This run uses the ASAP7 PDK with modified .lib files. The gates' delay, capacitance and power values were changed, so the results differ from those of the original ASAP7. The other PDK files (.lef, .gds, wire RC) are unchanged.

[src/rtl/tick_gen_pkg.sv]
// Shared constants, per-channel action encoding and period helper for tick_gen.
package tick_gen_pkg;

  localparam int unsigned DEF_CLK_HZ       = 100_000_000;
  localparam int unsigned DEF_PERIOD_500MS = DEF_CLK_HZ / 4;

  typedef enum logic [1:0] {
    ACT_HOLD,
    ACT_COUNT,
    ACT_WRAP,
    ACT_CLEAR
  } ch_act_t;

  function automatic int unsigned ms_to_cycles(input int unsigned clk_hz,
                                               input int unsigned ms);
    longint unsigned prod;
    prod = 64'(clk_hz) * 64'(ms) / 64'd1000;
    return 32'(prod);
  endfunction

endpackage

[src/rtl/tick_gen_ch.sv]
// One tick_gen channel: counter, period register and registered tick/toggle.
// One-shot halt/done logic exists only when TICK_GEN_ONESHOT_EN is defined.
module tick_gen_ch
  import tick_gen_pkg::*;
#(
  parameter int unsigned CNT_W      = 32,
  parameter int unsigned DEF_PERIOD = DEF_PERIOD_500MS
) (
  input  logic             clk,
  input  logic             rst_n,
  input  logic             en,
  input  logic             clr,
  input  logic             mode,
  input  logic             per_we,
  input  logic [CNT_W-1:0] per_val,
  output logic             tick,
  output logic             toggle,
  output logic             done
);

  logic [CNT_W-1:0] cnt;
  logic [CNT_W-1:0] per;
  logic             wrap;
  logic             halted;
  ch_act_t          act;

  // Periods 0 and 1 both mean "every enabled edge"; >= lets a shrunken period wrap at once.
  assign wrap = (per[CNT_W-1:1] == '0) || (cnt >= per - 1'b1);

`ifdef TICK_GEN_ONESHOT_EN
  logic halt;

  assign halted = halt;

  always_ff @(posedge clk) begin
    if (!rst_n) begin
      halt <= 1'b0;
      done <= 1'b0;
    end else if (act == ACT_CLEAR) begin
      halt <= 1'b0;
      done <= 1'b0;
    end else if (act == ACT_WRAP && mode) begin
      halt <= 1'b1;
      done <= 1'b1;
    end
  end
`else
  logic mode_unused;

  assign mode_unused = mode;
  assign halted      = 1'b0;
  assign done        = 1'b0;
`endif

  always_comb begin
    act = ACT_HOLD;
    if (clr) begin
      act = ACT_CLEAR;
    end else if (en && !halted) begin
      act = wrap ? ACT_WRAP : ACT_COUNT;
    end
  end

  always_ff @(posedge clk) begin
    if (!rst_n) begin
      cnt    <= '0;
      per    <= CNT_W'(DEF_PERIOD);
      tick   <= 1'b0;
      toggle <= 1'b0;
    end else begin
      if (per_we) begin
        per <= per_val;
      end
      unique case (act)
        ACT_CLEAR: begin
          cnt    <= '0;
          tick   <= 1'b0;
          toggle <= 1'b0;
        end
        ACT_WRAP: begin
          cnt    <= '0;
          tick   <= 1'b1;
          toggle <= ~toggle;
        end
        ACT_COUNT: begin
          cnt  <= cnt + 1'b1;
          tick <= 1'b0;
        end
        default: begin
          tick <= 1'b0;
        end
      endcase
    end
  end

endmodule

[src/rtl/tick_gen.sv]
// Multi-channel programmable timebase: NUM_CH independent tick/toggle dividers.
// Optional one-shot mode is built when TICK_GEN_ONESHOT_EN is defined.
module tick_gen
  import tick_gen_pkg::*;
#(
  parameter int unsigned CLK_HZ     = DEF_CLK_HZ,
  parameter int unsigned NUM_CH     = 4,
  parameter int unsigned CNT_W      = 32,
  parameter int unsigned DEF_PERIOD = (CLK_HZ == DEF_CLK_HZ) ? DEF_PERIOD_500MS
                                                             : ms_to_cycles(CLK_HZ, 250)
) (
  input  logic                                         clk,
  input  logic                                         rst_n,
  input  logic [NUM_CH-1:0]                            en,
  input  logic [NUM_CH-1:0]                            clr,
  input  logic [NUM_CH-1:0]                            mode,
  input  logic                                         period_we,
  input  logic [((NUM_CH > 1) ? $clog2(NUM_CH) : 1)-1:0] period_ch,
  input  logic [CNT_W-1:0]                             period_val,
  output logic [NUM_CH-1:0]                            tick,
  output logic [NUM_CH-1:0]                            toggle,
  output logic [NUM_CH-1:0]                            done
);

  logic [NUM_CH-1:0] ch_we;

  // Indices at or above NUM_CH match no channel and are dropped.
  always_comb begin
    ch_we = '0;
    for (int unsigned i = 0; i < NUM_CH; i++) begin
      ch_we[i] = period_we && (32'(period_ch) == i);
    end
  end

  for (genvar g = 0; g < NUM_CH; g++) begin : g_ch
    tick_gen_ch #(
      .CNT_W      (CNT_W),
      .DEF_PERIOD (DEF_PERIOD)
    ) u_ch (
      .clk     (clk),
      .rst_n   (rst_n),
      .en      (en[g]),
      .clr     (clr[g]),
      .mode    (mode[g]),
      .per_we  (ch_we[g]),
      .per_val (period_val),
      .tick    (tick[g]),
      .toggle  (toggle[g]),
      .done    (done[g])
    );
  end

endmodule

[config.mk]
export PLATFORM = asap7
export DESIGN_NAME = tick_gen
export DESIGN_NICKNAME = d
export VERILOG_FILES = /design/src/rtl/tick_gen_pkg.sv /design/src/rtl/tick_gen_ch.sv /design/src/rtl/tick_gen.sv
export SDC_FILE = /design/constraint.sdc
export NUM_CORES = 1
export LEC_CHECK = 0
export BUFFER_PORTS_ARGS = -buffer_cell BUFx2_ASAP7_75t_R
export CORE_UTILIZATION = 35
export CORNER = TC
export DETAILED_ROUTE_END_ITERATION = 12
export HOLD_SLACK_MARGIN = 6.0
export MAX_ROUTING_LAYER = M5
export SETUP_SLACK_MARGIN = 5.0
export SYNTH_ARGS = -nofsm -noshare
export SYNTH_HDL_FRONTEND = slang
export SYNTH_SLANG_ARGS = --single-unit
export TC_NLDM_LIB_FILES = /design/modified/asap7sc7p5t_AO_RVT_TT_nldm_211120.lib /design/modified/asap7sc7p5t_INVBUF_RVT_TT_nldm_220122.lib /design/modified/asap7sc7p5t_OA_RVT_TT_nldm_211120.lib /design/modified/asap7sc7p5t_SIMPLE_RVT_TT_nldm_211120.lib /design/modified/asap7sc7p5t_SEQ_RVT_TT_nldm_220123.lib
[constraint.sdc]
# times in ps, capacitances in fF
create_clock -name clk -period 760 [get_ports clk]
set_input_delay 228 -clock clk [delete_from_list [all_inputs] [get_ports clk]]
set_output_delay 228 -clock clk [all_outputs]
set_load 2 [all_outputs]
[asap7_excerpts/config.mk]
# From asap7/config.mk (excerpt)
# A value set with ?= is a default, which the design's own settings replace.
export DONT_USE_CELLS          = *x1p*_ASAP7* *xp*_ASAP7*
export DONT_USE_CELLS          += SDF* ICG*
export PLACE_DENSITY ?= 0.60
export MIN_ROUTING_LAYER       ?= M2
export MIN_CLK_ROUTING_LAYER   ?= M4
export MAX_ROUTING_LAYER       ?= M7
[asap7_excerpts/tech.lef]
# From asap7/lef/asap7_tech_1x_201209.lef (excerpt)
LAYER M2
  TYPE ROUTING ;
  DIRECTION HORIZONTAL ;
  WIDTH 0.018 ;
  PITCH 0.045 0.036 ;
END M2
LAYER M3
  TYPE ROUTING ;
  DIRECTION VERTICAL ;
  PITCH 0.036 ;
  WIDTH 0.018 ;
END M3
LAYER M4
  TYPE ROUTING ;
  DIRECTION HORIZONTAL ;
  PITCH 0.048 ;
  WIDTH 0.024 ;
END M4
LAYER M5
  TYPE ROUTING ;
  DIRECTION VERTICAL ;
  PITCH 0.048 ;
  WIDTH 0.024 ;
END M5
LAYER M6
  TYPE ROUTING ;
  DIRECTION HORIZONTAL ;
  PITCH 0.064 ;
  WIDTH 0.032 ;
END M6
LAYER M7
  TYPE ROUTING ;
  DIRECTION VERTICAL ;
  PITCH 0.064 ;
  WIDTH 0.032 ;
  TYPE ROUTING ;
  DIRECTION VERTICAL ;
END M7
# From asap7/lef/asap7sc7p5t_28_R_1x_220121a.lef (excerpt)
SITE asap7sc7p5t
  CLASS CORE ;
  SIZE 0.054 BY 0.270 ;
END asap7sc7p5t
[asap7_excerpts/setRC.tcl]
# From asap7/setRC.tcl (excerpt)
# kohm/um and fF/um, for estimates until the routed wires are extracted.
set_layer_rc -layer M2 -resistance 4.62311E-02 -capacitance 1.84542E-01
set_layer_rc -layer M3 -resistance 3.63251E-02 -capacitance 1.53955E-01
set_layer_rc -layer M4 -resistance 2.03083E-02 -capacitance 1.89434E-01
set_layer_rc -layer M5 -resistance 1.93005E-02 -capacitance 1.71593E-01
set_layer_rc -layer M6 -resistance 1.18619E-02 -capacitance 1.76146E-01
set_layer_rc -layer M7 -resistance 1.25311E-02 -capacitance 1.47030E-01
set_wire_rc -signal -resistance 3.23151E-02 -capacitance 1.73323E-01
set_wire_rc -clock -resistance 5.13971E-02 -capacitance 1.44549E-01
[asap7_excerpts/modified/cells.lib]
/* Modified .lib (not the original ASAP7 values) */
/* Excerpt of the modified library that the flow read. Cells: for some kinds of gate, the type with
   the most total area after synthesis of the first run. Some cells of the worst setup path after
   synthesis of the first run are included. Some of that path's arcs have their delay table, with
   only the index points near the path's slews and loads. The other tables are samples, cut to their
   first index points. Units and nominal conditions, the same in each file, are given once. Other
   cells, attributes and tables are omitted. */
/* /design/modified/asap7sc7p5t_AO_RVT_TT_nldm_211120.lib (modified) */
library (asap7sc7p5t_AO_RVT_TT_nldm_211120) {
  delay_model : table_lookup;
  capacitive_load_unit (1,ff);
  leakage_power_unit : "1pW";
  time_unit : "1ps";
  voltage_unit : "1V";
  input_threshold_pct_fall : 50;
  input_threshold_pct_rise : 50;
  nom_voltage : 0.7;
  output_threshold_pct_fall : 50;
  output_threshold_pct_rise : 50;
  slew_lower_threshold_pct_fall : 10;
  slew_lower_threshold_pct_rise : 10;
  slew_upper_threshold_pct_fall : 90;
  slew_upper_threshold_pct_rise : 90;
  lu_table_template (delay_template_7x7_x1) {
    variable_1 : input_net_transition;
    variable_2 : total_output_net_capacitance;
  }
  cell (AO21x1_ASAP7_75t_R) {
    area : 0.08748;
    leakage_power () {
      value : 120.12;
    }
    pin (Y) {
      direction : output;
      function : "(A1 * A2) + (B)";
      timing () {
        related_pin : "A1";
        timing_sense : positive_unate;
        timing_type : combinational;
        cell_rise (delay_template_7x7_x1) {
          index_1 ("5, 10, 20");
          index_2 ("0.72, 1.44, 2.88");
          values ( \
            "19.1845, 22.9499, 29.7921", \
            "20.4592, 24.2228, 31.0587", \
            "22.8008, 26.5684, 33.4182" \
          );
        }
      }
    }
    pin (A1) {
      direction : input;
      capacitance : 0.600507;
      rise_capacitance : 0.600507;
      fall_capacitance : 0.591277;
    }
    pin (A2) {
      direction : input;
      capacitance : 0.615622;
      rise_capacitance : 0.615622;
      fall_capacitance : 0.615179;
    }
    pin (B) {
      direction : input;
      capacitance : 0.616396;
      rise_capacitance : 0.609671;
      fall_capacitance : 0.616396;
    }
  }
}
/* /design/modified/asap7sc7p5t_INVBUF_RVT_TT_nldm_220122.lib (modified) */
library (asap7sc7p5t_INVBUF_RVT_TT_nldm_211120) {
  lu_table_template (delay_template_7x7_x1) {
    variable_1 : input_net_transition;
    variable_2 : total_output_net_capacitance;
  }
  cell (BUFx2_ASAP7_75t_R) {
    area : 0.0729;
    leakage_power () {
      value : 114.598;
    }
    pin (Y) {
      direction : output;
      function : "A";
      timing () {
        related_pin : "A";
        timing_sense : positive_unate;
        timing_type : combinational;
        cell_rise (delay_template_7x7_x1) {
          index_1 ("5, 10");
          index_2 ("1.44, 2.88");
          values ( \
            "17.3105, 20.6996", \
            "19.1276, 22.4455" \
          );
        }
      }
    }
    pin (A) {
      direction : input;
      capacitance : 0.635792;
      rise_capacitance : 0.635792;
      fall_capacitance : 0.635734;
    }
  }
  cell (INVx1_ASAP7_75t_R) {
    area : 0.04374;
    leakage_power () {
      value : 32.23;
    }
    pin (Y) {
      direction : output;
      function : "!A";
      timing () {
        related_pin : "A";
        timing_sense : negative_unate;
        timing_type : combinational;
        cell_rise (delay_template_7x7_x1) {
          index_1 ("5, 10");
          index_2 ("0.72, 1.44, 2.88");
          values ( \
            "9.39372, 13.3841, 21.1827", \
            "11.8311, 15.7976, 23.5455" \
          );
        }
      }
    }
    pin (A) {
      direction : input;
      capacitance : 0.638526;
      rise_capacitance : 0.638526;
      fall_capacitance : 0.638236;
    }
  }
}
/* /design/modified/asap7sc7p5t_OA_RVT_TT_nldm_211120.lib (modified) */
library (asap7sc7p5t_OA_RVT_TT_nldm_211120) {
  lu_table_template (delay_template_7x7_x1) {
    variable_1 : input_net_transition;
    variable_2 : total_output_net_capacitance;
  }
  cell (OA211x2_ASAP7_75t_R) {
    area : 0.11664;
    leakage_power () {
      value : 76.0541;
    }
    pin (Y) {
      direction : output;
      function : "(A1 * B * C) + (A2 * B * C)";
    }
    pin (A1) {
      direction : input;
      capacitance : 0.561306;
      rise_capacitance : 0.555591;
      fall_capacitance : 0.561306;
    }
    pin (A2) {
      direction : input;
      capacitance : 0.594444;
      rise_capacitance : 0.594149;
      fall_capacitance : 0.594444;
    }
    pin (B) {
      direction : input;
      capacitance : 0.452884;
      rise_capacitance : 0.452884;
      fall_capacitance : 0.445681;
    }
    pin (C) {
      direction : input;
      capacitance : 0.465122;
      rise_capacitance : 0.465122;
      fall_capacitance : 0.455234;
    }
  }
  cell (OAI21x1_ASAP7_75t_R) {
    area : 0.11664;
    pin (Y) {
      direction : output;
      function : "(!A1 * !A2) + (!B)";
      timing () {
        related_pin : "A2";
        timing_sense : negative_unate;
        timing_type : combinational;
        cell_rise (delay_template_7x7_x1) {
          index_1 ("10, 20");
          index_2 ("0.72, 1.44");
          values ( \
            "14.2629, 17.7326", \
            "17.2731, 20.9946" \
          );
        }
      }
    }
    pin (A1) {
      direction : input;
      capacitance : 1.27926;
      rise_capacitance : 1.27926;
      fall_capacitance : 1.26161;
    }
    pin (A2) {
      direction : input;
      capacitance : 1.09537;
      rise_capacitance : 1.09537;
      fall_capacitance : 1.09529;
    }
    pin (B) {
      direction : input;
      capacitance : 1.43829;
      rise_capacitance : 1.43583;
      fall_capacitance : 1.43829;
    }
  }
}
/* /design/modified/asap7sc7p5t_SIMPLE_RVT_TT_nldm_211120.lib (modified) */
library (asap7sc7p5t_SIMPLE_RVT_TT_nldm_211120) {
  lu_table_template (delay_template_7x7_x1) {
    variable_1 : input_net_transition;
    variable_2 : total_output_net_capacitance;
  }
  power_lut_template (power_template_7x7_x1) {
    variable_1 : input_transition_time;
    variable_2 : total_output_net_capacitance;
  }
  cell (AND3x1_ASAP7_75t_R) {
    area : 0.08748;
    leakage_power () {
      value : 98.7448;
    }
    pin (Y) {
      direction : output;
      function : "(A * B * C)";
    }
    pin (A) {
      direction : input;
      capacitance : 0.560267;
      rise_capacitance : 0.559647;
      fall_capacitance : 0.560267;
    }
    pin (B) {
      direction : input;
      capacitance : 0.525364;
      rise_capacitance : 0.525364;
      fall_capacitance : 0.514046;
    }
    pin (C) {
      direction : input;
      capacitance : 0.524675;
      rise_capacitance : 0.524675;
      fall_capacitance : 0.512313;
    }
  }
  cell (AND3x2_ASAP7_75t_R) {
    area : 0.10206;
    pin (Y) {
      direction : output;
      function : "(A * B * C)";
      timing () {
        related_pin : "B";
        timing_sense : positive_unate;
        timing_type : combinational;
        cell_rise (delay_template_7x7_x1) {
          index_1 ("10, 20, 40");
          index_2 ("1.44, 2.88");
          values ( \
            "32.256, 36.9525", \
            "34.8326, 39.509", \
            "39.7214, 44.4193" \
          );
        }
      }
    }
    pin (A) {
      direction : input;
      capacitance : 0.560935;
      rise_capacitance : 0.559708;
      fall_capacitance : 0.560935;
    }
    pin (B) {
      direction : input;
      capacitance : 0.523265;
      rise_capacitance : 0.523265;
      fall_capacitance : 0.512401;
    }
    pin (C) {
      direction : input;
      capacitance : 0.554908;
      rise_capacitance : 0.554908;
      fall_capacitance : 0.543273;
    }
  }
  cell (MAJx2_ASAP7_75t_R) {
    area : 0.13122;
    leakage_power () {
      value : 125.85;
    }
    pin (Y) {
      direction : output;
      function : "(A * B) + (A * C) + (B * C)";
      timing () {
        related_pin : "A";
        timing_sense : positive_unate;
        timing_type : combinational;
        cell_rise (delay_template_7x7_x1) {
          index_1 ("5, 10, 20");
          index_2 ("1.44, 2.88, 5.76");
          values ( \
            "20.4981, 24.1354, 30.3113", \
            "21.8934, 25.5235, 31.6991", \
            "24.9531, 28.569, 34.7439" \
          );
        }
      }
    }
    pin (A) {
      direction : input;
      capacitance : 0.848618;
      rise_capacitance : 0.848101;
      fall_capacitance : 0.848618;
    }
    pin (B) {
      direction : input;
      capacitance : 1.60135;
      rise_capacitance : 1.58865;
      fall_capacitance : 1.60135;
    }
    pin (C) {
      direction : input;
      capacitance : 1.36179;
      rise_capacitance : 1.36179;
      fall_capacitance : 1.36061;
    }
  }
  cell (NAND2x1_ASAP7_75t_R) {
    area : 0.08748;
    leakage_power () {
      value : 59.3031;
    }
    pin (Y) {
      direction : output;
      function : "(!A) + (!B)";
      timing () {
        related_pin : "A";
        timing_sense : negative_unate;
        timing_type : combinational;
        cell_rise (delay_template_7x7_x1) {
          index_1 ("5, 10");
          index_2 ("0.72, 1.44");
          values ( \
            "8.19791, 10.5396", \
            "9.55307, 11.9717" \
          );
        }
      }
      internal_power () {
        related_pin : "B";
        rise_power (power_template_7x7_x1) {
          index_1 ("5, 10");
          index_2 ("0.72, 1.44, 2.88");
          values ( \
            "0.228796, 0.237897, 0.245269", \
            "0.219795, 0.226926, 0.235174" \
          );
        }
      }
    }
    pin (A) {
      direction : input;
      capacitance : 1.04959;
      rise_capacitance : 1.04959;
      fall_capacitance : 1.01121;
    }
    pin (B) {
      direction : input;
      capacitance : 1.04975;
      rise_capacitance : 1.04817;
      fall_capacitance : 1.04975;
    }
  }
  cell (NOR2x1_ASAP7_75t_R) {
    area : 0.08748;
    leakage_power () {
      value : 59.9058;
    }
    pin (Y) {
      direction : output;
      function : "(!A * !B)";
      timing () {
        related_pin : "A";
        timing_sense : negative_unate;
        timing_type : combinational;
        cell_fall (delay_template_7x7_x1) {
          index_1 ("5, 10");
          index_2 ("2.88, 5.76, 11.52");
          values ( \
            "12.2021, 19.3874, 33.6119", \
            "13.4634, 20.704, 34.9149" \
          );
        }
      }
    }
    pin (A) {
      direction : input;
      capacitance : 1.04141;
      rise_capacitance : 1.00229;
      fall_capacitance : 1.04141;
    }
    pin (B) {
      direction : input;
      capacitance : 1.05787;
      rise_capacitance : 1.05787;
      fall_capacitance : 1.0553;
    }
  }
  cell (OR3x1_ASAP7_75t_R) {
    area : 0.08748;
    leakage_power () {
      value : 70.1384;
    }
    pin (Y) {
      direction : output;
      function : "(A) + (B) + (C)";
    }
    pin (A) {
      direction : input;
      capacitance : 0.745301;
      rise_capacitance : 0.745301;
      fall_capacitance : 0.742659;
    }
    pin (B) {
      direction : input;
      capacitance : 0.696858;
      rise_capacitance : 0.682596;
      fall_capacitance : 0.696858;
    }
    pin (C) {
      direction : input;
      capacitance : 0.697218;
      rise_capacitance : 0.681626;
      fall_capacitance : 0.697218;
    }
  }
  cell (OR5x1_ASAP7_75t_R) {
    area : 0.11664;
    pin (Y) {
      direction : output;
      function : "(A) + (B) + (C) + (D) + (E)";
      timing () {
        related_pin : "D";
        timing_sense : positive_unate;
        timing_type : combinational;
        cell_fall (delay_template_7x7_x1) {
          index_1 ("20, 40");
          index_2 ("2.88, 5.76");
          values ( \
            "62.6341, 75.085", \
            "66.3522, 78.8047" \
          );
        }
      }
    }
    pin (A) {
      direction : input;
      capacitance : 0.650993;
      rise_capacitance : 0.650993;
      fall_capacitance : 0.649274;
    }
    pin (B) {
      direction : input;
      capacitance : 0.59178;
      rise_capacitance : 0.577277;
      fall_capacitance : 0.59178;
    }
    pin (C) {
      direction : input;
      capacitance : 0.589688;
      rise_capacitance : 0.574768;
      fall_capacitance : 0.589688;
    }
    pin (D) {
      direction : input;
      capacitance : 0.590481;
      rise_capacitance : 0.575872;
      fall_capacitance : 0.590481;
    }
    pin (E) {
      direction : input;
      capacitance : 0.637489;
      rise_capacitance : 0.621821;
      fall_capacitance : 0.637489;
    }
  }
  cell (TIELOx1_ASAP7_75t_R) {
    area : 0.04374;
    leakage_power () {
      value : 0.943686;
    }
    pin (L) {
      direction : output;
      function : "0";
    }
  }
  cell (XNOR2x2_ASAP7_75t_R) {
    area : 0.16038;
    leakage_power () {
      value : 134.826;
    }
    pin (Y) {
      direction : output;
      function : "(A * B) + (!A * !B)";
      timing () {
        related_pin : "A";
        timing_sense : positive_unate;
        timing_type : combinational;
        when : "B";
        cell_rise (delay_template_7x7_x1) {
          index_1 ("5, 10, 20");
          index_2 ("1.44, 2.88, 5.76");
          values ( \
            "16.9815, 19.8474, 24.769", \
            "17.8769, 20.7424, 25.665", \
            "19.6202, 22.4762, 27.3805" \
          );
        }
      }
      internal_power () {
        related_pin : "B";
        when : "!A";
        rise_power (power_template_7x7_x1) {
          index_1 ("5, 10, 20");
          index_2 ("1.44, 2.88");
          values ( \
            "0.587629, 0.597035", \
            "0.582878, 0.591894", \
            "0.575882, 0.584898" \
          );
        }
      }
    }
    pin (A) {
      direction : input;
      capacitance : 0.924022;
      rise_capacitance : 0.919973;
      fall_capacitance : 0.924022;
    }
    pin (B) {
      direction : input;
      capacitance : 0.893331;
      rise_capacitance : 0.893331;
      fall_capacitance : 0.793982;
    }
  }
}
/* /design/modified/asap7sc7p5t_SEQ_RVT_TT_nldm_220123.lib (modified) */
library (asap7sc7p5t_SEQ_RVT_TT_nldm_220123) {
  lu_table_template (delay_template_7x7) {
    variable_1 : input_net_transition;
    variable_2 : total_output_net_capacitance;
  }
  power_lut_template (passive_power_template_7x1) {
    variable_1 : input_transition_time;
  }
  cell (DFFHQNx1_ASAP7_75t_R) {
    area : 0.2916;
    leakage_power () {
      value : 147.032;
    }
    pin (QN) {
      direction : output;
      function : "IQN";
      timing () {
        related_pin : "CLK";
        timing_sense : non_unate;
        timing_type : rising_edge;
        cell_rise (delay_template_7x7) {
          index_1 ("5, 10");
          index_2 ("0.72, 1.44, 2.88");
          values ( \
            "48.2922, 53.3113, 61.4857", \
            "50.0696, 55.0944, 63.2706" \
          );
        }
      }
    }
    pin (CLK) {
      direction : input;
      capacitance : 0.626652;
      rise_capacitance : 0.626296;
      fall_capacitance : 0.626652;
      internal_power () {
        when : "(!D * !QN)";
        fall_power (passive_power_template_7x1) {
          index_1 ("5, 10, 20");
          values ( \
            "0.797633, 0.792863, 0.784663" \
          );
        }
      }
    }
    pin (D) {
      direction : input;
      capacitance : 0.737645;
      rise_capacitance : 0.737645;
      fall_capacitance : 0.733532;
    }
    ff (IQN,IQNN) {
      clocked_on : "CLK";
      next_state : "!D";
    }
  }
}
(results with the modified .lib)
Word-level counts from Yosys, hierarchy flattened
Cells that the tools add are included.

Flip-flop bits (word level): 264. Bits of input ports: 49. Output and inout bits: 12. Word-level logic and storage cells: 96.

$add $sub $neg: 8. Order comparisons: 4. Equal/unequal tests: 15. Multiplexer cells: 24. Bitwise logic cells: 4. Reductions and logical operators: 25.

Operator list (count): 32-bit one-hot mux with 2 select lines (4); 32-bit by 1-bit adder with 32-bit output, second input constant (4); 32-bit >= comparator (4); 32-bit by 1-bit subtractor with 32-bit output, second input constant (4); 31-bit logical NOT (4); 2-bit two-way mux (12); 2-bit == test, second input constant (10); 2-bit nonzero test (8); 2-bit by 1-bit == test with 1-bit output, second input constant (5); 1-bit one-hot mux with 2 select lines (4); 2-bit OR reduction (4); 1-bit logical AND (4); 1-bit logical OR (4); 1-bit two-way mux (4); 1-bit NOT (4); 2-bit logical NOT (1).

Depth between registers and ports, before layout
Gate-level depths: netlist of the first run.

Depth in word-level cells: 9. Mapped depth: 14. Mapped depth without buffers: 10.

Cells and area by module
A second synthesis of the first run with hierarchy kept.

Cells, all modules: 2326. Area, all modules: 283.421 um^2.

By module, submodules not included: tick_gen_ch (times used 4, cells each 580, area an instance 70.728 um^2, seq. area each 19.246 um^2); tick_gen (times used 1, cells each 6, area an instance 0.510 um^2, seq. area each 0.000 um^2).

Worst setup path before layout of the first run
Ideal clock, no wire load.

Path type: input port to flip-flop. Start point: input port en[3]. End point: register g_ch[3].u_ch.cnt[31]. Setup time: 21.1 ps. Arrival: 703.3 ps. Data required time: 738.9 ps. Path slack: 35.6 ps. Cell stages on the path: 10. Buffers on the path: 0. Cell sequence: NOR2x1 -> OR5x1 -> OR5x1 -> OR5x1 -> OR5x1 -> OR4x1 -> OR3x1 -> OR2x2 -> OAI21x1 -> AND3x2.

Cells in the longest elaborated chain, start to end: 5. Elaborated cells on any way between the ends: 8. Those cells by class: eq/ne (3); mux (3); reduce/logical (2).

Ends and longest elaborated chain: start: declaration (line tick_gen.sv:14) `input logic [NUM_CH-1:0] en,`; 2-bit two-way mux * (line tick_gen_ch.sv:59) `end else if (en && !halted) begin`; 2-bit two-way mux * (line tick_gen_ch.sv:57) `if (clr) begin`; 2-bit == test (line tick_gen_ch.sv:74) `unique case (act)`; 2-bit OR reduction (no source line); 32-bit one-hot mux with 2 select lines or 2-bit nonzero test (tied branches); end signal: assignment (line tick_gen_ch.sv:86) `cnt <= cnt + 1'b1;`; end: declaration (line tick_gen_ch.sv:21) `logic [CNT_W-1:0] cnt;`.

Mark *: on every way between the ends. The rest lies on a longest branch, timed or not. A chain may end at the register's enable or synchronous reset.

Worst setup path in the final report of the first run
Start point: register g_ch[3].u_ch.per[8]. End point: register g_ch[3].u_ch.cnt[6].

Cells in the longest elaborated chain, start to end: 9. Elaborated cells on any way between the ends: 13. Those cells by class: add/sub (1); order compare (1); eq/ne (3); mux (4); reduce/logical (4).

Ends and longest elaborated chain: start: declaration (line tick_gen_ch.sv:22) `logic [CNT_W-1:0] per;`; start signal: assignment (line tick_gen_ch.sv:67) `per <= CNT_W'(DEF_PERIOD);`; start signal: assignment (line tick_gen_ch.sv:72) `per <= per_val;`; 32-bit by 1-bit subtractor with 32-bit output (line tick_gen_ch.sv:28) `assign wrap = (per[CNT_W-1:1] == '0) || (cnt >= per - 1'b1);`; 32-bit >= comparator (line tick_gen_ch.sv:28); 1-bit logical OR * (line tick_gen_ch.sv:28); 2-bit two-way mux * (line tick_gen_ch.sv:60) `act = wrap ? ACT_WRAP : ACT_COUNT;`; 2-bit two-way mux * (line tick_gen_ch.sv:59); 2-bit two-way mux * (line tick_gen_ch.sv:57); 2-bit == test (line tick_gen_ch.sv:74); 2-bit OR reduction (no source line); 32-bit one-hot mux with 2 select lines or 2-bit nonzero test (tied branches).

Marked as above.

Cells and area after synthesis of the first run, for the excerpt's cell types
Instances and area: DFFHQNx1 (count 264, area 76.982 um^2); XNOR2x2 (count 134, area 21.491 um^2); NAND2x1 (count 226, area 19.770 um^2); AND3x1 (count 160, area 13.997 um^2); OA211x2 (count 115, area 13.414 um^2); BUFx2 (count 140, area 10.206 um^2); AO21x1 (count 98, area 8.573 um^2); OR3x1 (count 88, area 7.698 um^2); NOR2x1 (count 80, area 6.998 um^2); OAI21x1 (count 57, area 6.648 um^2); INVx1 (count 124, area 5.424 um^2); OR5x1 (count 28, area 3.266 um^2); MAJx2 (count 14, area 1.837 um^2); AND3x2 (count 1, area 0.102 um^2); TIELOx1 (count 1, area 0.044 um^2); types not in the excerpt (26) (count 594, area 71.165 um^2); all cells (count 2124, area 267.616 um^2).

Slew, load and delay along the worst setup path after synthesis of the first run
Ideal clock, no wire load.

Path type: input port to flip-flop. Arrival at the input port: 228.0 ps.

Arc by arc: NOR2x1 (pins A -> Y, edges rise -> fall, slew at the input 0.0 ps, fanout 5, load 4.00 fF, cell delay 13.7 ps, output arrival 241.7 ps); OR5x1 (pins E -> Y, edges fall -> fall, slew at the input 24.4 ps, fanout 7, load 5.24 fF, cell delay 74.2 ps, output arrival 315.9 ps); OR5x1 (pins E -> Y, edges fall -> fall, slew at the input 49.4 ps, fanout 5, load 3.51 fF, cell delay 70.6 ps, output arrival 386.5 ps); OR5x1 (pins D -> Y, edges fall -> fall, slew at the input 37.8 ps, fanout 4, load 2.90 fF, cell delay 66.0 ps, output arrival 452.5 ps); OR5x1 (pins E -> Y, edges fall -> fall, slew at the input 33.6 ps, fanout 6, load 5.07 fF, cell delay 75.0 ps, output arrival 527.5 ps); OR4x1 (pins C -> Y, edges fall -> fall, slew at the input 48.2 ps, fanout 3, load 2.40 fF, cell delay 55.3 ps, output arrival 582.8 ps); OR3x1 (pins C -> Y, edges fall -> fall, slew at the input 27.4 ps, fanout 2, load 1.70 fF, cell delay 39.1 ps, output arrival 621.9 ps); OR2x2 (pins B -> Y, edges fall -> fall, slew at the input 20.3 ps, fanout 4, load 3.10 fF, cell delay 32.8 ps, output arrival 654.7 ps); OAI21x1 (pins A2 -> Y, edges fall -> rise, slew at the input 18.6 ps, fanout 1, load 0.52 fF, cell delay 15.8 ps, output arrival 670.6 ps); AND3x2 (pins B -> Y, edges rise -> rise, slew at the input 20.7 ps, fanout 1, load 0.74 fF, cell delay 32.7 ps, output arrival 703.3 ps).

Arrival: 703.3 ps. Data required time: 738.9 ps. Path slack: 35.6 ps.

(results with the modified .lib)
==> results of run 1 <==
## cell usage in the layout, fill, tap and decap left out, types with 9 or more instances in the layout
cell type	instances
OA21x2	43
DFFHQNx1	264
NAND3x1	28
AO21x1	98
AO32x1	10
OAI22x1	13
AO221x1	10
MAJx2	14
OA211x2	115
OR3x1	88
AND2x2	92
BUFx16f	14
XNOR2x2	134
BUFx2	54
AOI211x1	12
AO31x2	9
OA22x2	14
BUFx3	12
OR5x1	28
NAND2x1	226
NOR2x1	80
OR4x1	43
AOI21x1	23
AND5x1	33
AND3x1	160
OR2x2	57
OAI21x1	57
XOR2x2	60
AND4x1	107
INVx1	124
## flip-flops by register name, indices dropped and copies added (netlist names)
name              flops
g_ch.u_ch.cnt       128
g_ch.u_ch.per       128
g_ch.u_ch.tick        4
g_ch.u_ch.toggle      4
## path summary, 6_finish.rpt
path                                     start                                end  slack, ps  cells after the start
min reg2reg  g_ch[2].u_ch.per[16]$_SDFFE_PN1P_  g_ch[2].u_ch.per[16]$_SDFFE_PN1P_         76                      2
max           g_ch[3].u_ch.per[8]$_SDFFE_PN0P_   g_ch[3].u_ch.cnt[6]$_SDFFE_PN0P_         88                     10
max reg2reg   g_ch[3].u_ch.per[8]$_SDFFE_PN0P_   g_ch[3].u_ch.cnt[6]$_SDFFE_PN0P_         88                     10
min          g_ch[2].u_ch.per[16]$_SDFFE_PN1P_  g_ch[2].u_ch.per[16]$_SDFFE_PN1P_         76                      2
## per-layer routing
metal | track usage [%] | wire length (um) | up-vias | part of all wire (%)
M1 | - | - | 7493 | -
M2 | 17.69 | 2372 | 10650 | 42
M3 | 15.50 | 2817 | 795 | 50
M4 | 0.9258 | 311 | 93 | 5.5
M5 | 1.346 | 119 | 0 | 2.1
M6 | - | 0 | 0 | 0
M7 | - | 0 | - | 0
## power by group through the flow
stage / registers, mW / logic, mW / clock network (mW)
floorplan: 0.621 / 0.131 / 0
detailed placement: 0.628 / 0.141 / 0
CTS: 0.608 / 0.141 / 0.381
global placement: 0.628 / 0.139 / 0
global route: 0.607 / 0.146 / 0.393
finish: 0.607 / 0.141 / 0.377
## final cells by class
| class | count | area, sq um |
|---|---|---|
| fillers | 3510 | 483.4 |
| multi-input cells | 1595 | 175.0 |
| flip-flops and latches | 264 | 76.98 |
| well taps | 256 | 7.465 |
| inverters | 124 | 5.424 |
| repair buffers | 67 | 5.307 |
| clock buffers | 20 | 5.234 |
| clock inverters | 8 | 0.9477 |
| tie cells | 4 | 0.1750 |
## logic make-up after synthesis
| group | synth area share, % |
|---|---|
| compound gates | 19.81 |
| xor+xnor | 11.63 |
| fa+ha+maj | 0.6865 |
| buf+inv | 5.840 |
| flops | 28.77 |
| other cells | 0.01634 |
| simple gates | 33.26 |
## worst max-delay path, stage by stage, from the launching register on
cell      delay, ps
DFFHQNx1         83
AND5x1           79
AND3x1           75
AND3x1           43
XNOR2x2          28
AND2x2           21
OR5x1            57
OR4x1            42
OA221x2          50
OA211x2          89
OA211x2          86
## per-stage QoR
step | hold slack, ps | cells
finish | 75.63 | 2338
CTS | 74.15 | 2338
global placement | 73.73 | 2310
global route | 77.73 | 2338
floorplan | 69.68 | 2127
detailed placement | 73.43 | 2310
## cells in the mapped netlist, types with 6 or more instances
cell / number / area share [%]
AND2x2: 92 / 3.0
AND3x1: 160 / 5.2
AND4x1: 107 / 4.1
AND5x1: 33 / 1.4
AO21x1: 98 / 3.2
AO221x1: 10 / 0.54
AO22x1: 7 / 0.34
AO31x2: 9 / 0.78
AO32x1: 10 / 0.44
AOI211x1: 12 / 0.78
AOI21x1: 23 / 1.0
AOI221x1: 7 / 0.53
AOI22x1: 6 / 0.33
BUFx2: 140 / 3.8
DFFHQNx1: 264 / 29
INVx1: 124 / 2.0
MAJx2: 14 / 0.69
NAND2x1: 226 / 7.4
NAND3x1: 28 / 1.7
NOR2x1: 80 / 2.6
OA211x2: 115 / 5.0
OA21x2: 43 / 1.6
OA22x2: 14 / 0.76
OAI21x1: 57 / 2.5
OAI22x1: 13 / 0.71
OR2x2: 57 / 1.9
OR3x1: 88 / 2.9
OR4x1: 43 / 1.6
OR5x1: 28 / 1.2
XNOR2x2: 134 / 8.0
XOR2x2: 60 / 3.6
==> flow_summary.toml, run 1 <==
[routing]
via_count = 19030
wl_per_cell_um = 2.404
wl_um = 5620
drt_iter0_markers = 490
route.detailed.drc = 0
viasPerCell = 8.140
dr.pass1.iters = 4
postRouteAntennaNets = 0

[place]
port-buffer-count = 52
gp_congestion = 0.6292
hpwl_um = 4192
place_area_sq_um = 270.3
pre_cts_ws_ps = 47.79

[final_layout]
utilization_pct = 36.38
finalNetCount = 2122
diodes = 0
area_growth_pct = 3.318
final_area_sq_um = 276.5
drive_gt1_share_pct = 31.27

[power_and_ir_drop]
leakagePower_nw = 182.5
internal_power_mw = 0.8569
p_comb_share_pct = 12.6
p_seq_share_pct = 53.9
totalPowerFinal_mw = 1.125
p_switching_mw = 0.2676
powerDensity_nw_per_um2 = 4068
pwr-share-clk_pct = 33.5
max-vdd-ir-drop_mv = 1.862
power_switching_share_pct = 23.79

[timing]
setup_viol = 0
layout_min_cycle_time_ps = 671.8
slew_headroom_pct = 29.40
finalCritPeriodShare_pct = 88.40
max_freq_ghz = 1.488
slew_violations = 0
worst_pin_slew_ps = 225.9
setup_tns_ps = 0
final_hold_viol_count = 0
skew_ps = 11.35
rsz0062_at_grt = "no"
setup_slack_ps = 88.16

[critical_path]
required_ps = 844
crit_type = "flop to flop"
critPathLaunchType = "flop"
arrival_ps = 756
cp-end-kind = "flop"
cp_max_fo = 32

[run]
maxCapViolCount = 0

[die]
ioPinCount = 61
dieHeight_um = 29.65
rows = 102
die_x_um = 29.65
fp.dieArea_sq_um = 879.2
coreArea_sq_um = 759.9
start_util_pct = 35.22

[cts]
clockBufferDepth = 3
cts_root_buf = "BUFx8"
cts_sinks = 264
cts_buffers = 17
cts.repair_timing.setup_buffer_count = 0
h-tree-depth = 1
insertion_delay_ps = 94
postCtsHoldBufs = 0
clkTransAtPathRegs_ps = 23
cts_tree = "done"
cts_resized = 0

[logic_synthesis]
syn_inst = 2124
ys_seq_elements = 264
synth.avg_cell_area_sq_um = 0.1260
synthArstFlopShare_pct = 0
yosysWarningCount = 1
ys.flop_type = "DFFHQNx1"
syn_area_sq_um = 267.6
seq_area_frac_synth_pct = 28.77
synth_cell_type_count = 41

[min_path]
min_path_type = "flop to flop"

[global_route]
grt_max_degree = 70
grt_pass1_wl_um = 8683
grt_use_total_pct = 9.564
grt_pass1_vias = 17040
overflow = 0

[outcome]
outcome = "finished clean"
Power figures use the tool's default switching activity.
==> inputs of run 2 (changes only) <==
- CTS_BUF_LIST: not set -> BUFx4_ASAP7_75t_R BUFx8_ASAP7_75t_R
- CTS_CLUSTER_SIZE: not set -> 12
(results with the modified .lib)
==> run 2 against run 1 <==
Maximum frequency about the same; flip-flop and latch count unchanged; largest power group unchanged; hold slack worse by 0.075 ps; clock skew fell by 4.8 ps; total power increased by 1.7%; sequential power about the same; final area increased by 0.42%.
==> flow_summary.toml, run 2 (same netlist as run 1, synthesis figures left out) <==
[timing]
finalCritPeriodShare_pct = 88.36
slew_headroom_pct = 28.52
final_hold_viol_count = 0
worst_pin_slew_ps = 228.7
setup_viol = 0
whs_ps = 75.55
setup_tns_ps = 0
slew_violations = 0
max_freq_ghz = 1.489
layout_min_cycle_time_ps = 671.5
rsz0062_at_grt = "no"
skew_ps = 6.513

[routing]
route.detailed.drc = 0
dr.pass1.iters = 4
postRouteAntennaNets = 0
drt_iter0_markers = 497
wl_per_cell_um = 2.396
via_count = 19120
viasPerCell = 8.070
wl_um = 5675

[final_layout]
final_area_sq_um = 277.7
drive_gt1_share_pct = 31.71
fillCellCount = 3530
register_area_sq_um = 76.98
diodes = 0
finalNetCount = 2139
area_growth_pct = 3.754
multi_input_area_sq_um = 175.0
reg_top3 = "g_ch.u_ch.cnt x128, g_ch.u_ch.per x128"
layout_commonest_cell = "DFFHQNx1"
layout_common_cells = "DFFHQNx1, NAND2x1, AND3x1"

[global_route]
grt_pass1_vias = 17230
grt_use_total_pct = 9.741
overflow = 0
grt_pass1_wl_um = 8761
grt_max_degree = 70

[min_path]
min_from = "g_ch[2].u_ch.per[16]$_SDFFE_PN1P_"
min_path_type = "flop to flop"

[place]
gp_congestion = 0.6292
place_area_sq_um = 270.3
port-buffer-count = 52
hpwl_um = 4192

[die]
dieHeight_um = 29.65
rows = 102
die_x_um = 29.65
ioPinCount = 61
start_util_pct = 35.22
fp.dieArea_sq_um = 879.2
coreArea_sq_um = 759.9

[critical_path]
cp_max_fo = 32
crit_type = "flop to flop"
worstReg2RegStart = "g_ch[3].u_ch.per[5]$_SDFFE_PN0P_"
critPathLaunchType = "flop"
startpoint = "g_ch[3].u_ch.per[5]$_SDFFE_PN0P_"
required_ps = 843
cp-end-kind = "flop"
arrival_ps = 755

[run]
maxCapViolCount = 0

[cts]
clkTransAtPathRegs_ps = 18
cts_root_buf = "BUFx8"
h-tree-depth = 2
cts.repair_timing.setup_buffer_count = 0
cts_tree = "done"
postCtsHoldBufs = 0
cts_sinks = 264
insertion_delay_ps = 89
cts_resized = 0
cts_buffers = 34
clockBufferDepth = 3

[power_and_ir_drop]
max-vdd-ir-drop_mv = 1.284
powerDensity_nw_per_um2 = 4121
leakagePower_nw = 182.7

[outcome]
outcome = "finished clean"
[run 2: cell count changes in the layout (fill, tap and decap cells not counted), sizes merged]
cell     before  now
INV         131  149
BUF          87  101
CKINVDC       1    0
[run 2: worst paths after layout]
kind	end	slack, ps	cells after the start
setup reg to reg	g_ch[3].u_ch.cnt[6]$_SDFFE_PN0P_	88	10
hold / removal	g_ch[2].u_ch.per[16]$_SDFFE_PN1P_	76	2
setup / recovery	g_ch[3].u_ch.cnt[6]$_SDFFE_PN0P_	88	10
hold reg to reg	g_ch[2].u_ch.per[16]$_SDFFE_PN1P_	76	2
[run 2: routing by layer]
layer / routed length, um / global-route usage, % / vias to the layer above
M5: 165 / 1.911 / 0
M2: 2370 / 17.69 / 10630
M3: 2814 / 15.48 / 818
M4: 325 / 1.177 / 130
M6: 0 / - / 0
M7: 0 / - / -
M1: - / - / 7541
[run 2: area by class of cell]
cell class | count | share of cell area, %
multi-input combinational | 1595 | 63.01
inverter | 124 | 1.953
sequential | 264 | 27.73
tap | 256 | 2.689
tie | 4 | 0.06301
timing repair buffer | 67 | 1.911
clock inverter | 25 | 0.5041
clock buffer | 34 | 2.142
[run 2: through the flow]
stage / setup slack [ps] / total power, mW / std cells / util (%)
global route: 74.27 / 1.169 / 2369 / 36.54
floorplan: 35.60 / 0.7520 / 2127 / -
CTS: 92.90 / 1.149 / 2369 / 36.54
global placement: 46.86 / 0.7672 / 2310 / 35.57
finish: 88.45 / 1.144 / 2369 / 36.54
detailed placement: 47.79 / 0.7688 / 2310 / 35.57
[run 2: critical path: stages, from the launching register on]
cell and delay [ps]:
DFFHQNx1 86, AND5x1 81, AND3x1 75, AND3x1 43
XNOR2x2 28, AND2x2 21, OR5x1 57, OR4x1 42
OA221x2 50, OA211x2 89, OA211x2 86
[run 2: report_power, final]
part           switching, mW  internal [mW]
combinational         0.0634         0.0774
sequential            0.0193          0.589
clock                  0.188          0.206
total                  0.271          0.873
